File: src/rtl/rv32_pkg.sv
// Shared RV32 integer-core constants and small helpers used by the write-back path.
package rv32_pkg;

  localparam int XLEN        = 32;
  localparam int REG_ADDR_W  = 5;
  localparam logic [REG_ADDR_W-1:0] REG_X0 = 5'd0;

  localparam int WB_SRC_ALU  = 0;
  localparam int WB_SRC_LSU  = 1;
  localparam int WB_SRC_MDU  = 2;

  // Population count over up to eight request lines.
  function automatic logic [3:0] count_ones8(input logic [7:0] v);
    logic [3:0] n;
    n = 4'd0;
    for (int i = 0; i < 8; i++) begin
      n = n + {3'b000, v[i]};
    end
    return n;
  endfunction

endpackage

File: src/rtl/rr_arbiter.sv
// Round-robin priority select with a rotating start pointer; the pointer moves
// just past each winner so every requester is served within N cycles.
module rr_arbiter
  import rv32_pkg::*;
#(
  parameter int N  = 3,
  parameter int IW = (N > 1) ? $clog2(N) : 1
) (
  input  logic          clk,
  input  logic          rst,
  input  logic [N-1:0]  req,
  output logic [N-1:0]  grant,
  output logic [IW-1:0] grant_idx,
  output logic          grant_any
);

  logic [IW-1:0] ptr_r;
  logic [IW-1:0] idx_s;

  // Search upward from the pointer, wrapping modulo N; first hit wins.
  always_comb begin
    grant     = {N{1'b0}};
    grant_idx = {IW{1'b0}};
    grant_any = 1'b0;
    idx_s     = {IW{1'b0}};
    for (int k = 0; k < N; k++) begin
      idx_s = IW'((int'(ptr_r) + k) % N);
      if (!grant_any && req[idx_s]) begin
        grant[idx_s] = 1'b1;
        grant_idx    = idx_s;
        grant_any    = 1'b1;
      end else begin
        grant_any = grant_any;
      end
    end
  end

  // Pointer advances to the slot after the winner; holds when nobody is granted.
  always_ff @(posedge clk or posedge rst) begin
    if (rst) begin
      ptr_r <= {IW{1'b0}};
    end else if (grant_any) begin
      ptr_r <= (grant_idx == IW'(N - 1)) ? {IW{1'b0}} : grant_idx + IW'(1);
    end else begin
      ptr_r <= ptr_r;
    end
  end

endmodule

File: src/rtl/regfile_wb_arbiter.sv
// Write-back arbiter for the single register-file write port: grants one producer
// per cycle, registers the winning write, and counts contended cycles.
module regfile_wb_arbiter
  import rv32_pkg::*;
#(
  parameter int DATA_WIDTH = XLEN,
  parameter int ADDR_WIDTH = REG_ADDR_W,
  parameter int NUM_REQ    = 3,
  parameter int CNT_WIDTH  = 16
) (
  input  logic                          clk,
  input  logic                          rst,
  input  logic [NUM_REQ-1:0]            req_valid,
  input  logic [NUM_REQ*ADDR_WIDTH-1:0] req_addr,
  input  logic [NUM_REQ*DATA_WIDTH-1:0] req_data,
  output logic [NUM_REQ-1:0]            req_ready,
  input  logic                          flush,
  output logic                          rf_write_en,
  output logic [ADDR_WIDTH-1:0]         rf_addr_w,
  output logic [DATA_WIDTH-1:0]         rf_data_w,
  output logic [$clog2(NUM_REQ)-1:0]    grant_id,
  output logic [CNT_WIDTH-1:0]          conflict_count
);

  localparam int IW = $clog2(NUM_REQ);

  logic [NUM_REQ-1:0]    req_eff_s;
  logic [NUM_REQ-1:0]    grant_s;
  logic [IW-1:0]         grant_idx_s;
  logic                  grant_any_s;
  logic [ADDR_WIDTH-1:0] win_addr_s;
  logic [DATA_WIDTH-1:0] win_data_s;
  logic [7:0]            valid_ext_s;
  logic                  contended_s;

  logic                  we_r;
  logic [ADDR_WIDTH-1:0] addr_r;
  logic [DATA_WIDTH-1:0] data_r;
  logic [IW-1:0]         gid_r;
  logic [CNT_WIDTH-1:0]  cnt_r;

  // Flush and reset hide every request from the arbiter, so no handshake can occur.
  assign req_eff_s = (flush || rst) ? {NUM_REQ{1'b0}} : req_valid;

  rr_arbiter #(.N(NUM_REQ), .IW(IW)) u_rr (
    .clk       (clk),
    .rst       (rst),
    .req       (req_eff_s),
    .grant     (grant_s),
    .grant_idx (grant_idx_s),
    .grant_any (grant_any_s)
  );

  assign req_ready   = grant_s;
  assign win_addr_s  = req_addr[int'(grant_idx_s)*ADDR_WIDTH +: ADDR_WIDTH];
  assign win_data_s  = req_data[int'(grant_idx_s)*DATA_WIDTH +: DATA_WIDTH];
  assign valid_ext_s = 8'(req_valid);
  assign contended_s = (count_ones8(valid_ext_s) > 4'd1) && !flush;

  // Write-back stage: capture the winner; x0 writes are consumed but never enabled.
  always_ff @(posedge clk or posedge rst) begin
    if (rst) begin
      we_r   <= 1'b0;
      addr_r <= {ADDR_WIDTH{1'b0}};
      data_r <= {DATA_WIDTH{1'b0}};
      gid_r  <= {IW{1'b0}};
    end else if (grant_any_s) begin
      we_r   <= (win_addr_s != REG_X0[ADDR_WIDTH-1:0]);
      addr_r <= win_addr_s;
      data_r <= win_data_s;
      gid_r  <= grant_idx_s;
    end else begin
      we_r   <= 1'b0;
      addr_r <= addr_r;
      data_r <= data_r;
      gid_r  <= gid_r;
    end
  end

  // Saturating count of cycles with more than one producer asking.
  always_ff @(posedge clk or posedge rst) begin
    if (rst) begin
      cnt_r <= {CNT_WIDTH{1'b0}};
    end else if (contended_s && (cnt_r != {CNT_WIDTH{1'b1}})) begin
      cnt_r <= cnt_r + CNT_WIDTH'(1);
    end else begin
      cnt_r <= cnt_r;
    end
  end

  assign rf_write_en    = we_r;
  assign rf_addr_w      = addr_r;
  assign rf_data_w      = data_r;
  assign grant_id       = gid_r;
  assign conflict_count = cnt_r;

endmodule

File: config.mk
export PLATFORM = ihp-sg13g2
export DESIGN_NAME = regfile_wb_arbiter
export DESIGN_NICKNAME = d
export VERILOG_FILES = /design/src/rtl/rv32_pkg.sv /design/src/rtl/rr_arbiter.sv /design/src/rtl/regfile_wb_arbiter.sv
export SDC_FILE = /design/constraint.sdc
export NUM_CORES = 1
export LEC_CHECK = 0
export ABC_AREA = 1
export BUFFER_PORTS_ARGS = -buffer_cell sg13g2_buf_2
export CAP_MARGIN = 20
export CORE_MARGIN = 17
export CORE_UTILIZATION = 35
export CTS_CLUSTER_SIZE = 6
export DETAILED_ROUTE_END_ITERATION = 10
export HOLD_SLACK_MARGIN = 0.12
export SYNTH_ARGS = -nofsm -noshare
export SYNTH_HDL_FRONTEND = slang
export SYNTH_SLANG_ARGS = --single-unit
export TNS_END_PERCENT = 100
File: constraint.sdc
create_clock -name clk -period 1.89 [get_ports clk]
set_clock_uncertainty 0.1 [all_clocks]
set_input_delay 0.189 -clock clk [delete_from_list [all_inputs] [get_ports clk]]
set_output_delay 0.189 -clock clk [all_outputs]
set_load 0.01 [all_outputs]
# Word level (Yosys, flattened, before mapping)
# Index checks and enable logic that the tools add are counted.
# totals
elab_cells	65
ff_bits	58
output_inout_bits	59
input_bits	117
# classes
n_addsub	6
reduce_logical	12
bitwise	2
muxes	24
mul	1
n_shift	2
n_lt_le_gt_ge	7
n_eq_ne	2
div	3
# ops
operator	count
$shiftx A96 B8 Y32	1
$mod A32 B3 Y32 const B	2
$mod A3 B3 Y32 const B	1
$add A16 B1 Y16 const B	1
$ne A16 B16 Y1 const B	1
$shiftx A15 B6 Y5	1
$mux W3	4
$mux W1	10
$lt A2 B3 Y1 const B	3
$mux W2	4
$logic_and A1 B1 Y1	7
$bmux W1 S2	3
$demux W1 S2	3
$ge A2 B1 Y1 const B	3
$or A3 B3 Y3	2
$mul A2 B3 Y5 const B	1
$reduce_bool A5 Y1	1
$add A2 B1 Y3	1
$add A2 B1 Y3 const B	1
$add A2 B2 Y3 const B	1
$gt A3 B1 Y1 const B	1
$logic_not A1 Y1	3
$add A1 B1 Y2	1
$add A2 B1 Y2 const B	1
2 further kinds	2

# Logic depth before layout (Yosys ltp)
# Gate-level depths: netlist of the first run.
# logic_depth
ltp_word	15
mapped_depth	14
ltp_nobuf	14

# Modules after synthesis
# From an unflattened synthesis of the first run, not the netlist that was laid out.
# hier_totals
cells_unflattened	447
hier_area_um2	6240.3
# by_module_without_submodules
module	area_per_inst_um2	cells_per_inst	seq_area_each_um2	instances
regfile_wb_arbiter	5712.3	395	2743.4	1
rr_arbiter	528.0	52	98.0	1

# Worst setup path after synthesis of the first run
# No wires, ideal clock.
# synth_path
path_type	reg-to-reg
from	register cnt_r[0], in the netlist conflict_count[0]
to	register cnt_r[3], in the netlist conflict_count[3]
period_less_slack_ps	1637
setup_slack_ps	253
arrival_ps	1412
t_required_ps	1665
stages_incl_launch_ff	13
setup_ps	125
path_cell_list	dfrbpq_1 > nand3_1 > nor2b_2 > nand2_2 > nor2b_2 > nand2_2 > nor3_2 > nand3_1 > nor3_2 > nand3_1 > buf_4 > nand2_2 > xnor2_1
# synth_between
elab_chain_len	2
# synth_rtl
element	line_no	source
from (decl)	regfile_wb_arbiter.sv:40	logic [CNT_WIDTH-1:0] cnt_r;
from (signal assigned)	regfile_wb_arbiter.sv:83	cnt_r <= {CNT_WIDTH{1'b0}};
from (signal assigned)	regfile_wb_arbiter.sv:85	cnt_r <= cnt_r + CNT_WIDTH'(1);
from (signal assigned)	regfile_wb_arbiter.sv:87	cnt_r <= cnt_r;
parallel branches: the longest is 2 deep, another holds $add A16 B1 Y16	-	
# Parallel ways; which one is timed is not known.
# A chain may end at the register's enable or synchronous reset.

# Worst setup path in the final report of the first run
# layout_path
from	register u_rr.ptr_r[0]
to	register we_r, in the netlist rf_write_en
# layout_between
elab_chain_len	14
# layout_rtl
element	line_no	source
from (decl)	rr_arbiter.sv:17	logic [IW-1:0] ptr_r;
from (signal assigned)	rr_arbiter.sv:41	ptr_r <= {IW{1'b0}};
from (signal assigned)	rr_arbiter.sv:43	ptr_r <= (grant_idx == IW'(N - 1)) ? {IW{1'b0}} : grant_idx + IW'(1);
from (signal assigned)	rr_arbiter.sv:45	ptr_r <= ptr_r;
parallel branches: the longest is 13 deep, another holds $mod A32 B3 Y32	-	
$mux W1 *	regfile_wb_arbiter.sv:67	end else if (grant_any_s) begin
to (signal assigned)	regfile_wb_arbiter.sv:68	we_r <= (win_addr_s != REG_X0[ADDR_WIDTH-1:0]);
to (decl)	regfile_wb_arbiter.sv:36	logic we_r;
# Every way passes the cells marked *. The select of a mux whose other input is x is not followed.

==> metrics list, run 1 <==
- For this design the ratio of total power to cell area is ~570 nW/um^2.
- Unique masters post-synth: 24
- Full die area: about 27000 um^2
- Across the VDD grid, the largest voltage drop is 9.17 mV.
- In this run the static leakage power is 497 nW.
- For this configuration, the core starts out at a cell density of 36.0%.
- Critical path class: flip-flop to flip-flop
- By instance count, the cell type seen most on the critical path is sg13g2_buf_1.
- After routing the design area is 10600 um^2.
* Hold Path Class: primary input to flip-flop
- CP Data Required Time: approximately 2000 ps
- The final reports fail on max-fanout violations.
- Static timing analysis puts the maximum clock frequency at 537 MHz.
- Synthesized net count: 557
- The H-tree was split into 4 levels.
* Share of layout cells above drive strength 1: 29.4%
- After synthesis, flip-flops and latches occupy 46.1% of the total area.
- The total overflow left after global routing is 0.
* Critical Path Source Type: flip-flop
- TritonCTS built the clock tree.
* Cell Count, Final, Fillers Out: a little over 800
- TritonCTS Buffers: 17
- The library cell used most frequently in the layout, excluding fill and tap cells, is sg13g2_buf_2.
* Top cell type by total area after synthesis: sg13g2_dfrbpq_1
- Post-route DRC violation count: 0
- The average instance in the mapped netlist occupies 13.8 um^2.
- After synthesis, the largest area contributor takes up 46.1% of total cell area.
- Cells after Synth: 440
- Before antenna repair, the detailed router went through 4 iterations.
- The clock reaches the later pin of the worst-skew pair after 340 ps.
- Root Driver: sg13g2_buf_4
- In this run the deepest clock path goes through 2 buffers.
* Share of the clock period used by the worst path: between 90% and 100%
* Layout Nets: 931
- Yosys synthesis warning count: 1
* Clock slew seen by the registers of the worst setup and hold paths: 30 ps
- Setup violations remaining at the end of the flow were counted as 0.
- Global-route wire length before repair: 31700 um
- At the pin with the least slew margin, the transition time is 275 ps.
- The max-slew violation count came to 0.
- Number of routed nets with antenna violations: 0
- Vias after detailed routing: 4453
- Placeable core region: approximately 17000 um^2
- Measured against its own limit, the worst slew margin works out to 89.0%.
- RSZ-0062 raised after global routing: yes
* Clk sinks: 57
- Final HPWL DP: about 14000 um
* Die X: 166 um
- The worst setup path is captured at a flip-flop.
- Global routing consumed, over all layers together, a little over 10% of the routing resources.
- On the worst path, the slowest cell contributes a delay of 210 ps.
* Max_cap viols: 0
* Outcome: finished, violations left
* RePlAce Congestion: 0.600
- The hold violation total from the final report came to 0.
- After floorplanning, the core was divided into 34 placement rows.
- After detailed routing, the total wire length is 21600 um.
* Starting DRC count in detailed routing: approximately 320
- The number of antenna diodes in the final layout is 0.
- The largest individual stage delay along the critical path comes from the cell sg13g2_dfrbpq_2.
* Synth Register Bits: 57
- Average wire per standard cell: 26.3 um
* Maximum fanout count along the critical path: 5
- The number of antenna violations at the first check in global routing is 0.
- Once placement completed, the tool counted placed cells totaling 640.
- Maximum number of pins on one net before global-route repair: 17
- Number of vias per cell: ~5.4
- Final setup slack of the worst path: ~28 ps
- Once placement finished, the instance area stood at 7870 um^2.
- Area delta synth->final: 74.5%
- Die span in y: about 170 um
- Top area cells in the synthesized netlist: sg13g2_dfrbpq_1, sg13g2_nand2b_1, sg13g2_nand3_1
- Cell chain of the critical path: xnor2_1 > buf_2 > nand2_1 > nand3_1 > nand3_1 > buf_1 > buf_1 > buf_1 > buf_1 > buf_1 > buf_1 > a21oi_2 > nor2_1 > nand2_2 > nand3_1 > nor2b_1 > nor2b_1
- Fraction of the core area covered by cells at the end of the flow: 62.8%
- Pre-CTS setup slack: -12.8 ps
- Summing every instance area after synthesis gives 6060 um^2.
- Number of primary I/O pins: 176
* Pins over their fanout limit: 1
- In this run the tool buffered the top-level ports with 175 buffer cells.
* Highest-count cells in the layout ignoring fill and taps: sg13g2_buf_2, sg13g2_dlygate4sd3_1, sg13g2_buf_1
* Worst path arrival time: between 1500 and 2000 ps
- The most used flip-flop cell after synthesis is sg13g2_dfrbpq_1.
* Total number of tap cells: 0
* Final worst path period need: 1860 ps
- Number of global-route vias before repair: between 4000 and 5000
-- what timing repair did --
action | in CTS | in global routing
hold buffers | 113 | 0
setup endpoints to repair | 10 | 41
endpoints found under the hold margin | 40 | 0
setup buffers | 7 | 39
gates resized for setup | 6 | 27
pin swaps | 5 | 15
-- report_power, final --
group / internal, W / total [W] / switching, W
Clock: 0.000648 / 0.00102 / 0.000369
Combinational: 0.00116 / 0.00247 / 0.00130
Sequential: 0.00234 / 0.00253 / 0.000195
Total: 0.00415 / 0.00601 / 0.00187
-- flip-flops by register name (all words and copies together), names as in the netlist --
| name | cells |
|---|---|
| rf_data_w | 32 |
| conflict_count | 16 |
| rf_addr_w | 5 |
| grant_id | 2 |
| rf_write_en | 1 |
| u_rr.ptr_r | 1 |
-- worst max-delay path, delay by kind of cell, from the launching register on --
family | cells | cell delay (ps)
AOI/OAI and AO/OA | 1 | 70
xor gates and xnor gates | 1 | 140
buffers and inverters | 7 | 600
DFF | 1 | 210
and+or+nand+nor | 8 | 620
-- cells in the mapped netlist, types with 6 or more instances --
library cell / number
sg13g2_nand2b_1: 66
sg13g2_nand2_1: 64
sg13g2_nor2_1: 62
sg13g2_dfrbpq_1: 57
sg13g2_nand3_1: 53
sg13g2_o21ai_1: 35
sg13g2_inv_1: 23
sg13g2_buf_1: 18
sg13g2_a21oi_1: 11
sg13g2_nor2b_1: 10
sg13g2_xnor2_1: 9
sg13g2_nand2_2: 8
sg13g2_nor3_1: 6
-- logic make-up (layout without fill, tap and decap cells) --
logic type / Yosys count / count (layout) / share of synthesized area [%]
buffers and inverters: 43 / 422 / 4.61
xor gates and xnor gates: 11 / 11 / 2.63
DFF: 57 / 57 / 46.1
muxes: 2 / 2 / 0.599
AOI/OAI and AO/OA: 48 / 48 / 7.30
and+or+nand+nor: 279 / 279 / 38.8
-- metal layers --
layer	share of wire [%]	track usage (%)	vias up	wire [um]
Metal5	0	0	-	0
Metal4	8.8	1.38	0	1900
Metal3	41	14.8	243	8750
Metal2	51	26.8	1995	10900
Metal1	-	-	2215	-
-- worst paths after layout --
path	start	end	slack [ps]	cells past startpoint
hold reg to reg	conflict_count[10]	conflict_count[10]	190	1
min in group asynchronous	rst	conflict_count[2]	200	3
max in group asynchronous	rst	rf_data_w[24]	1170	4
setup / recovery	u_rr.ptr_r[0]	rf_write_en	30	17
setup reg to reg	u_rr.ptr_r[0]	rf_write_en	30	17
hold / removal	req_valid[0]	conflict_count[15]	140	5
-- metrics by stage --
step	setup TNS [ps]	total power, W	hold WS, ps
3_3_place_gp	0	0.00455	178
4_1_cts	0	0.00578	130
3_5_place_dp	-18.1	0.00459	180
6_report	0	0.00601	140
5_1_grt	-167	0.00637	133
2_1_floorplan	0	0.00363	193
-- cell type report --
type	count	area (um^2)
clock inverters	7	38.1
inverters	23	132
clock buffers	17	392
repair buffers	375	4180
multi-input cells	340	3040
fillers	823	6270
flip-flops and latches	57	2800
No activity file was read; power rests on OpenSTA's default activity.
==> run 2: changes to the inputs <==
Settings changed: ABC_AREA 1 to default.
==> metrics list, run 2 <==
- Cell Count, Final, Fillers Out: 675 (was 819)
- The required time of the critical path was 2000 ps (was 2010 ps).
- The leading area contributor after synthesis was sg13g2_dfrbpq_1 (unchanged).
- Pins over their fanout limit: 1 (unchanged)
- The number of top-level pins is 176 (unchanged).
* Flip-flop count of the largest register after layout: 32 (unchanged)
- The relative contribution of combinational cells to total power came to 19.2% (was 41.0%).
- The net load switching power was 0.000780 W (was 0.00187 W).
* Layout Nets: 787 (was 931)
* Part of the power in the clock network: 27.4% (was 16.9%)
* Pwr per Cell Area: 398 nW/um^2 (was 569 nW/um^2)
- The worst voltage drop across the vdd grid is 9.68 mV (was 9.17 mV).
- Cell-internal power: 0.00295 W (was 0.00415 W)
* Avg Inst Size Synth: 15.6 um^2 (was 13.8 um^2)
- The type of destination of the critical path was a flip-flop (unchanged).
- The number of port buffers came to 175 (unchanged).
- Unique masters post-synth: 28 (was 24)
- Tightest Pin Transition: 394 ps (was 275 ps)
- Post-route DRC violation count: 0 (unchanged)
- The count of maximum capacitance violations was 0 (unchanged).
* Relative slew slack: 84.3% (was 89.0%)
- The final routed wire length divided by cell count came to 28.7 um (was 26.3 um).
- The class of the tightest hold or removal check is primary input to asynchronous set/reset pin (was primary input to flip-flop).
* Most common cell in the netlist: sg13g2_nor2_1 (was sg13g2_nand2b_1)
- The via count is 3895 (was 4453).
* Maximum number of pins on one net before global-route repair: 17 (unchanged)
- Critical path class: flip-flop to flip-flop (unchanged)
- The wire length after detailed routing came to 19300 um (was 21600 um).
- The die height was 160 um (was 166 um).
- The fraction of layout cells with a size suffix above 1 is 31.0% (was 29.4%).
- The origin of the worst setup path is grant_id[0] (was u_rr.ptr_r[0]).
* Maximum fanout count along the critical path: 8 (was 5)
* Final HPWL DP: 12800 um (was 14100 um)
- The part of the Yosys area used for sequential elements came to 49.9% (was 46.1%).
* TritonCTS Buffers: 17 (unchanged)
* Clock network latency to the later pin of the worst-skew pair: 330 ps (was 340 ps)
- Yosys synthesis warning count: 1 (unchanged)
- Highest-count cells in the layout ignoring fill and taps: sg13g2_buf_2, sg13g2_nor2_1, sg13g2_dlygate4sd3_1 (was sg13g2_buf_2, sg13g2_dlygate4sd3_1, sg13g2_buf_1)
- The routed length on Metal2 is 9530 um (was 10900 um).
- Root Driver: sg13g2_buf_4 (unchanged)
- Most numerous cell types in the synthesized netlist: sg13g2_nor2_1, sg13g2_dfrbpq_1, sg13g2_nor4_1, sg13g2_a21o_1, sg13g2_inv_1 (was sg13g2_nand2b_1, sg13g2_nand2_1, sg13g2_nor2_1, sg13g2_dfrbpq_1, sg13g2_nand3_1)
- The cell count after placement is 551 (was 640).
- Deepest level of the CTS H-tree: 4 (unchanged)
- The total global routing track utilization came to 10.1% (was 10.3%).
* Final setup slack of the worst path: 118 ps (was 28.4 ps)
- The post-route clock period utilization was 93.8% (was 98.5%).
- The utilization of the core after routing came to 61.7% (was 62.8%).
* Full die area: 25700 um^2 (was 27400 um^2)
- CTS max path bufs: 2 (unchanged)
- The area of the mapped netlist was 5600 um^2 (was 6060 um^2).
* Clock tree from TritonCTS: done (unchanged)
- The routability congestion estimate is 0.572 (was 0.600).
- Count of endpoints failing setup in the final report: 0 (unchanged)
- Cells after Synth: 358 (was 440)
- The fraction of power spent switching nets was 20.9% (was 31.1%).
- The top cell type's share of synthesized area is 49.9% (was 46.1%).
* Worst reg-to-reg setup slack: 120 ps (was 30 ps)
* Die X: 160 um (was 166 um)
- Launch instance of the worst register-to-register path: grant_id[0] (was u_rr.ptr_r[0])
* Final Hold Fails: 0 (unchanged)
- The wire length of the first global-routing pass is 28500 um (was 31700 um).
* Wire length on Metal3: 8220 um (was 8750 um)
- The prevailing post-synth register cell was sg13g2_dfrbpq_1 (unchanged).
* Power consumption: 0.00374 W (was 0.00601 W)
- The static leakage power was 454 nW (was 497 nW).
- The clock transition at the register clock pins on the worst setup and hold paths after CTS is 30 ps (about the same).
- Synth Register Bits: 57 (unchanged)
- Number of detailed-routing iterations run before antenna repair: 5 (was 4)
* Outcome: finished, violations left (unchanged)
* Antenna Cells: 0 (unchanged)
- The first-iteration detailed-routing DRC count came to 298 (was 319).
* Maximum achievable frequency: 564 MHz (was 537 MHz)
- Clk sinks: 57 (unchanged)
- Total number of tap cells: 0 (unchanged)
- Top area cells in the synthesized netlist: sg13g2_dfrbpq_1, sg13g2_nor2_1, sg13g2_a21o_1 (was sg13g2_dfrbpq_1, sg13g2_nand2b_1, sg13g2_nand3_1).
* Detail Route Metal4 WL: 1570 um (was 1900 um)
- Reg power frac: 53.3% (was 42.1%)
- The startpoint type of the worst setup path was a flip-flop (unchanged).
- The shortest clock period the worst path allows after layout was 1770 ps (was 1860 ps).
- The number of antenna violations at the first check in global routing is 0 (unchanged).
* Starting utilization of the core area: 36.8% (was 36.0%)
- Pre-CTS setup slack: 239 ps (was -12.8 ps)
- The via count of the first global-routing pass was 3873 (was 4431).
- Placeable core region: 15200 um^2 (was 16800 um^2)
- Most common library cell in the layout ignoring fill and taps: sg13g2_buf_2 (unchanged)
* Congestion Overflow GR: 0 (unchanged)
- Number of vias per cell: 5.77 (was 5.44)
- Aggregate negative setup slack: 0 ps (unchanged)
* Area delta synth->final: 67.6% (was 74.5%)
- Worst path arrival time: 1880 ps (was 1980 ps)
- Violations in the final reports: max-fanout violations (unchanged).
* Worst flop-to-flop path endpoint: rf_data_w[21] (was rf_write_en)
- The remaining number of nets flagged by the antenna check after routing came to 0 (unchanged).
- The synthesized netlist net count came to 475 (was 557).
* Logic depth of the worst register-to-register path: 9 (was 17)
- The max-slew violation count is 0 (unchanged).
- Number of rows created at floorplan: 32 (was 34)
run 2: cell count changes after synthesis, moves of 6 or more:
cell	change
sg13g2_o21ai_1	-27
sg13g2_nand2_2	-6
sg13g2_nand3_1	-48
sg13g2_nor4_1	+37
sg13g2_buf_2	+7
sg13g2_a21o_1	+34
sg13g2_inv_1	-8
sg13g2_nand2_1	-52
sg13g2_nor2_1	+41
sg13g2_a22oi_1	+6
sg13g2_nand2b_1	-63
sg13g2_nor2b_1	-7
run 2: cells by family after synthesis:
kind of cell	Yosys count	share of synthesized area (%)
AND/OR/NAND/NOR	185	28.1
AO/OA/AOI/OAI	62	12.8
flip-flops	57	49.9
buffers and inverters	38	4.83
XOR/XNOR	13	3.37
multiplexers	3	0.973
run 2: what timing repair did:
item / CTS / global route
hold endpoints to repair: 38 / 0
pin swaps: 1 / 0
setup buffers: 2 / 0
hold buffers: 98 / 0
resized for setup: 0 / 8
endpoints found under the setup margin: 1 / 10
run 2: area by class of cell:
cell class | instances | area (um^2)
Clock inverter | 7 | 38.1
Inverter | 15 | 81.6
Fill cell | 750 | 5830
Multi-Input combinational cell | 263 | 2530
Timing Repair Buffer | 316 | 3540
Clock buffer | 17 | 392
Sequential cell | 57 | 2800
run 2: worst max-delay path by stage:
stage	endpoint	slack, ps	depth (start not counted)
final	rf_data_w[21]	120	9
after global routing	rf_data_w[21]	-0.6	9
after CTS	rf_addr_w[1]	8	10
after detailed placement	rf_data_w[17]	240	8
after global placement	rf_data_w[18]	250	8
after floorplan	conflict_count[0]	390	1
run 2: worst max-delay path, cell delays in order, from the launching register on:
cell and delay, ps:
sg13g2_dfrbpq_2 210, sg13g2_a21oi_1 70, sg13g2_or2_1 140, sg13g2_nand2_2 150, sg13g2_nand2_2 130, sg13g2_buf_2 160, sg13g2_nor2_1 60, sg13g2_nor4_1 140
sg13g2_dlygate4sd3_1 420, sg13g2_a21o_1 70
run 2: layer usage:
| metal | global-route usage, % | vias up | share of wire [%] |
|---|---|---|---|
| Metal1 | - | 1899 | - |
| Metal2 | 25.4 | 1777 | 49 |
| Metal3 | 14.8 | 215 | 42 |
| Metal4 | 1.44 | 4 | 8.1 |
| Metal5 | 0 | - | 0.12 |
run 2: stage by stage:
stage	hold WS (ps)	cell area, um^2
floorplan	187	5600
global placement	172	7310
detailed placement	177	7310
CTS	120	9360
global route	124	9380
finish	116	9380
run 2: power groups by stage:
stage	logic [W]	clock network, W	registers [W]
final	0.000719	0.00102	0.00199
after floorplan	0.000219	0	0.00203
after global placement	0.000573	0	0.00200
after detailed placement	0.000577	0	0.00200
after CTS	0.000706	0.00104	0.00199
after global routing	0.000774	0.00111	0.00201
==> run 3: changes to the inputs <==
Settings changed: PLACE_DENSITY from default to 0.73.
==> metrics list, run 3 (same netlist as run 2, synthesis figures left out) <==
* Deepest level of the CTS H-tree: 4 (unchanged)
- Total detailed-routing wirelength: 20900 um (was 19300 um)
- Final-report max-slew violation count: 0 (unchanged)
* Outcome: finished, violations left (unchanged)
- Share of layout cells above drive strength 1: 29.3% (was 31.0%)
* Violations in the final reports: max-fanout violations (unchanged)
- Clock network latency to the later pin of the worst-skew pair: 330 ps (about the same)
* Maximum number of pins on one net before global-route repair: 17 (unchanged)
* Maximum fanout count along the critical path: 7 (was 8)
* Maximum achievable frequency: 556 MHz (was 564 MHz)
* Relative slew slack: 86.9% (was 84.3%)
- Die span in y: 160 um (unchanged)
- The hold violation total from the final report is 0 (unchanged).
- The post-route clock period utilization was 95.2% (was 93.8%).
* Area delta synth->final: 71.0% (was 67.6%)
* TritonCTS Buffers: 17 (unchanged)
* Hold Path Class: primary input to flip-flop (was primary input to asynchronous set/reset pin)
- The number of port buffers came to 175 (unchanged).
- The startpoint type of the worst setup path is a primary input (was flip-flop).
- Full die area: 25700 um^2 (unchanged)
- Setup crit end: rf_data_w[1] (was rf_data_w[21])
- Register area: 2790 um^2 (was 2800 um^2)
- The clock transition at the register clock pins on the worst setup and hold paths after CTS is 30 ps (about the same).
* Fillcell total: 732 (was 750)
* Starting utilization of the core area: 36.8% (unchanged)
- The clock sink count is 57 (unchanged).
- Number of primary I/O pins: 176 (unchanged)
* Worst flop-to-flop path endpoint: rf_data_w[1] (was rf_data_w[21])
- The number of max-fanout violations in the final report is 1 (unchanged).
- Logic depth of the worst register-to-register path: 10 (was 9)
- The final global-route overflow total came to 0 (unchanged).
- The buffer cell driving the clock tree root is sg13g2_buf_4 (unchanged).
- Number of placed cells counting well taps: 556 (was 551)
- RSZ-0062 raised after global routing: no
* Max IR drop VDD: 13.2 mV (was 9.68 mV)
- Number of routed nets with antenna violations: 0 (unchanged)
- The origin of the worst setup path is flush (was grant_id[0]).
* Most common library cell in the layout ignoring fill and taps: sg13g2_buf_2 (unchanged)
* Total number of tap cells: 0 (unchanged)
- The worst reg2reg path startpoint is grant_id[0] (unchanged).
* Placeable core region: 15200 um^2 (unchanged)
- The startpoint identified for the worst hold timing path is req_addr[7].
- The placed wire-length estimate after detailed placement came to 13400 um (was 12800 um).
- The total negative slack for setup checks was 0 ps (unchanged).
* Final worst path period need: 1800 ps (was 1770 ps)
* Number of global-route vias before repair: 4168 (was 3873)
* Clock tree from TritonCTS: done (unchanged)
- Antenna Cells: 0 (unchanged)
- Die X: 160 um (unchanged)
* CP Data Required Time: 2000 ps (about the same)
- The number of antenna violations at the first check in global routing was 0 (unchanged).
* Flip-flop count of the largest register after layout: 32 (unchanged)
- The first-iteration detailed-routing DRC count is 320 (was 298).
* Tightest Pin Transition: 328 ps (was 394 ps)
- RePlAce Congestion: 0.608 (was 0.572)
- Vias after detailed routing: 4102 (was 3895)
* Total global routing track utilization: 11.0% (was 10.1%)
* Count of endpoints failing setup in the final report: 0 (unchanged)
- The largest buffer count on any clock path was 2 (unchanged).
- Endpoint class of the critical path: flip-flop (unchanged)
- Number of vias per cell: 5.93 (was 5.77)
- The number of nets in the final layout came to 804 (was 787).
* Critical path class: primary input to flip-flop (was flip-flop to flip-flop)
* Number of detailed-routing iterations run before antenna repair: 4 (was 5)
- Max_cap viols: 0 (unchanged)
- Worst path arrival time: 1910 ps (was 1880 ps)
- Pwr per Cell Area: 392 nW/um^2 (was 398 nW/um^2)
* Number of rows created at floorplan: 32 (unchanged)
* Highest-count cells in the layout ignoring fill and taps: sg13g2_buf_2, sg13g2_dlygate4sd3_1, sg13g2_nor2_1 (was sg13g2_buf_2, sg13g2_nor2_1, sg13g2_dlygate4sd3_1)
* Global-route wire length before repair: 31200 um (was 28500 um)
- The area occupied by multi-input gates is 2530 um^2 (unchanged).
- Worst reg-to-reg setup slack: 130 ps (was 120 ps)
- The static leakage power came to 448 nW (was 454 nW).
- The filler-free cell count of the finished design came to 692 (was 675).
* Average wire per standard cell: 30.2 um (was 28.7 um)
- The residual DRC count was 0 (unchanged).
==> run 3: cell types whose count changed in the layout (fill, tap and decap cells not counted) <==
cell                  delta
sg13g2_buf_1            +12
sg13g2_dlygate4sd3_1     +9
sg13g2_buf_2             -3
sg13g2_dfrbpq_1          +2
sg13g2_dfrbpq_2          -2
sg13g2_buf_4             -1
==> run 3: final cells by class <==
| cell class | instances | share of cell area [%] |
|---|---|---|
| Clock buffer | 17 | 4.10 |
| Clock inverter | 7 | 0.398 |
| Inverter | 15 | 0.853 |
| Multi-Input combinational cell | 263 | 26.5 |
| Sequential cell | 57 | 29.2 |
| Timing Repair Buffer | 333 | 39.0 |
==> run 3: repair_timing <==
action / CTS / global route
endpoints found under the setup margin: 1 / 13
hold buffers: 107 / 0
setup buffers: 3 / 2
pin swaps: 1 / 1
gates resized for setup: 0 / 3
hold endpoints to repair: 43 / 0
==> run 3: per-stage QoR <==
stage                     hold WS (ps)  cell area, um^2  total power, W  utilization (%)  setup slack, ps
after floorplan                    187             5600         0.00225                -              394
after global placement             174             7350         0.00257             48.3              290
after detailed placement           181             7350         0.00259             48.3              195
after CTS                          162             9550         0.00375             62.8             73.4
after global routing               205             9570         0.00390             62.9             9.86
final                              168             9570         0.00375             62.9             91.0
==> run 3: critical path: stages <==
cell	delay [ps]
sg13g2_dlygate4sd3_1	360
sg13g2_buf_2	90
sg13g2_or2_1	180
sg13g2_nor3_2	120
sg13g2_nand2_2	100
sg13g2_nand2_2	110
sg13g2_buf_1	130
sg13g2_nor2_1	50
sg13g2_nor4_1	110
sg13g2_dlygate4sd3_1	410
sg13g2_a21o_1	70
==> run 3: how the worst min path moves through the flow <==
stage	endpoint	cells past startpoint
2_1_floorplan	rf_addr_w[0]	2
3_3_place_gp	rf_addr_w[0]	2
3_5_place_dp	rf_addr_w[2]	2
4_1_cts	rf_addr_w[2]	5
5_1_grt	conflict_count[11]	1
6_report	rf_addr_w[2]	5
==> run 3: layer usage <==
metal   global-route usage (%)  routed length (um)  vias to the layer above
Metal3                    16.5                9050                      263
Metal2                    27.0                9810                     1890
Metal5                       0                  36                        -
Metal1                       -                   -                     1942
Metal4                    1.87                1990                        7
==> run 3: where the power goes <==
| part | total (W) | switching, W | internal [W] |
|---|---|---|---|
| Clock | 0.00101 | 0.000364 | 0.000647 |
| Sequential | 0.00200 | 0.0000997 | 0.00190 |
| Combinational | 0.000741 | 0.000323 | 0.000418 |
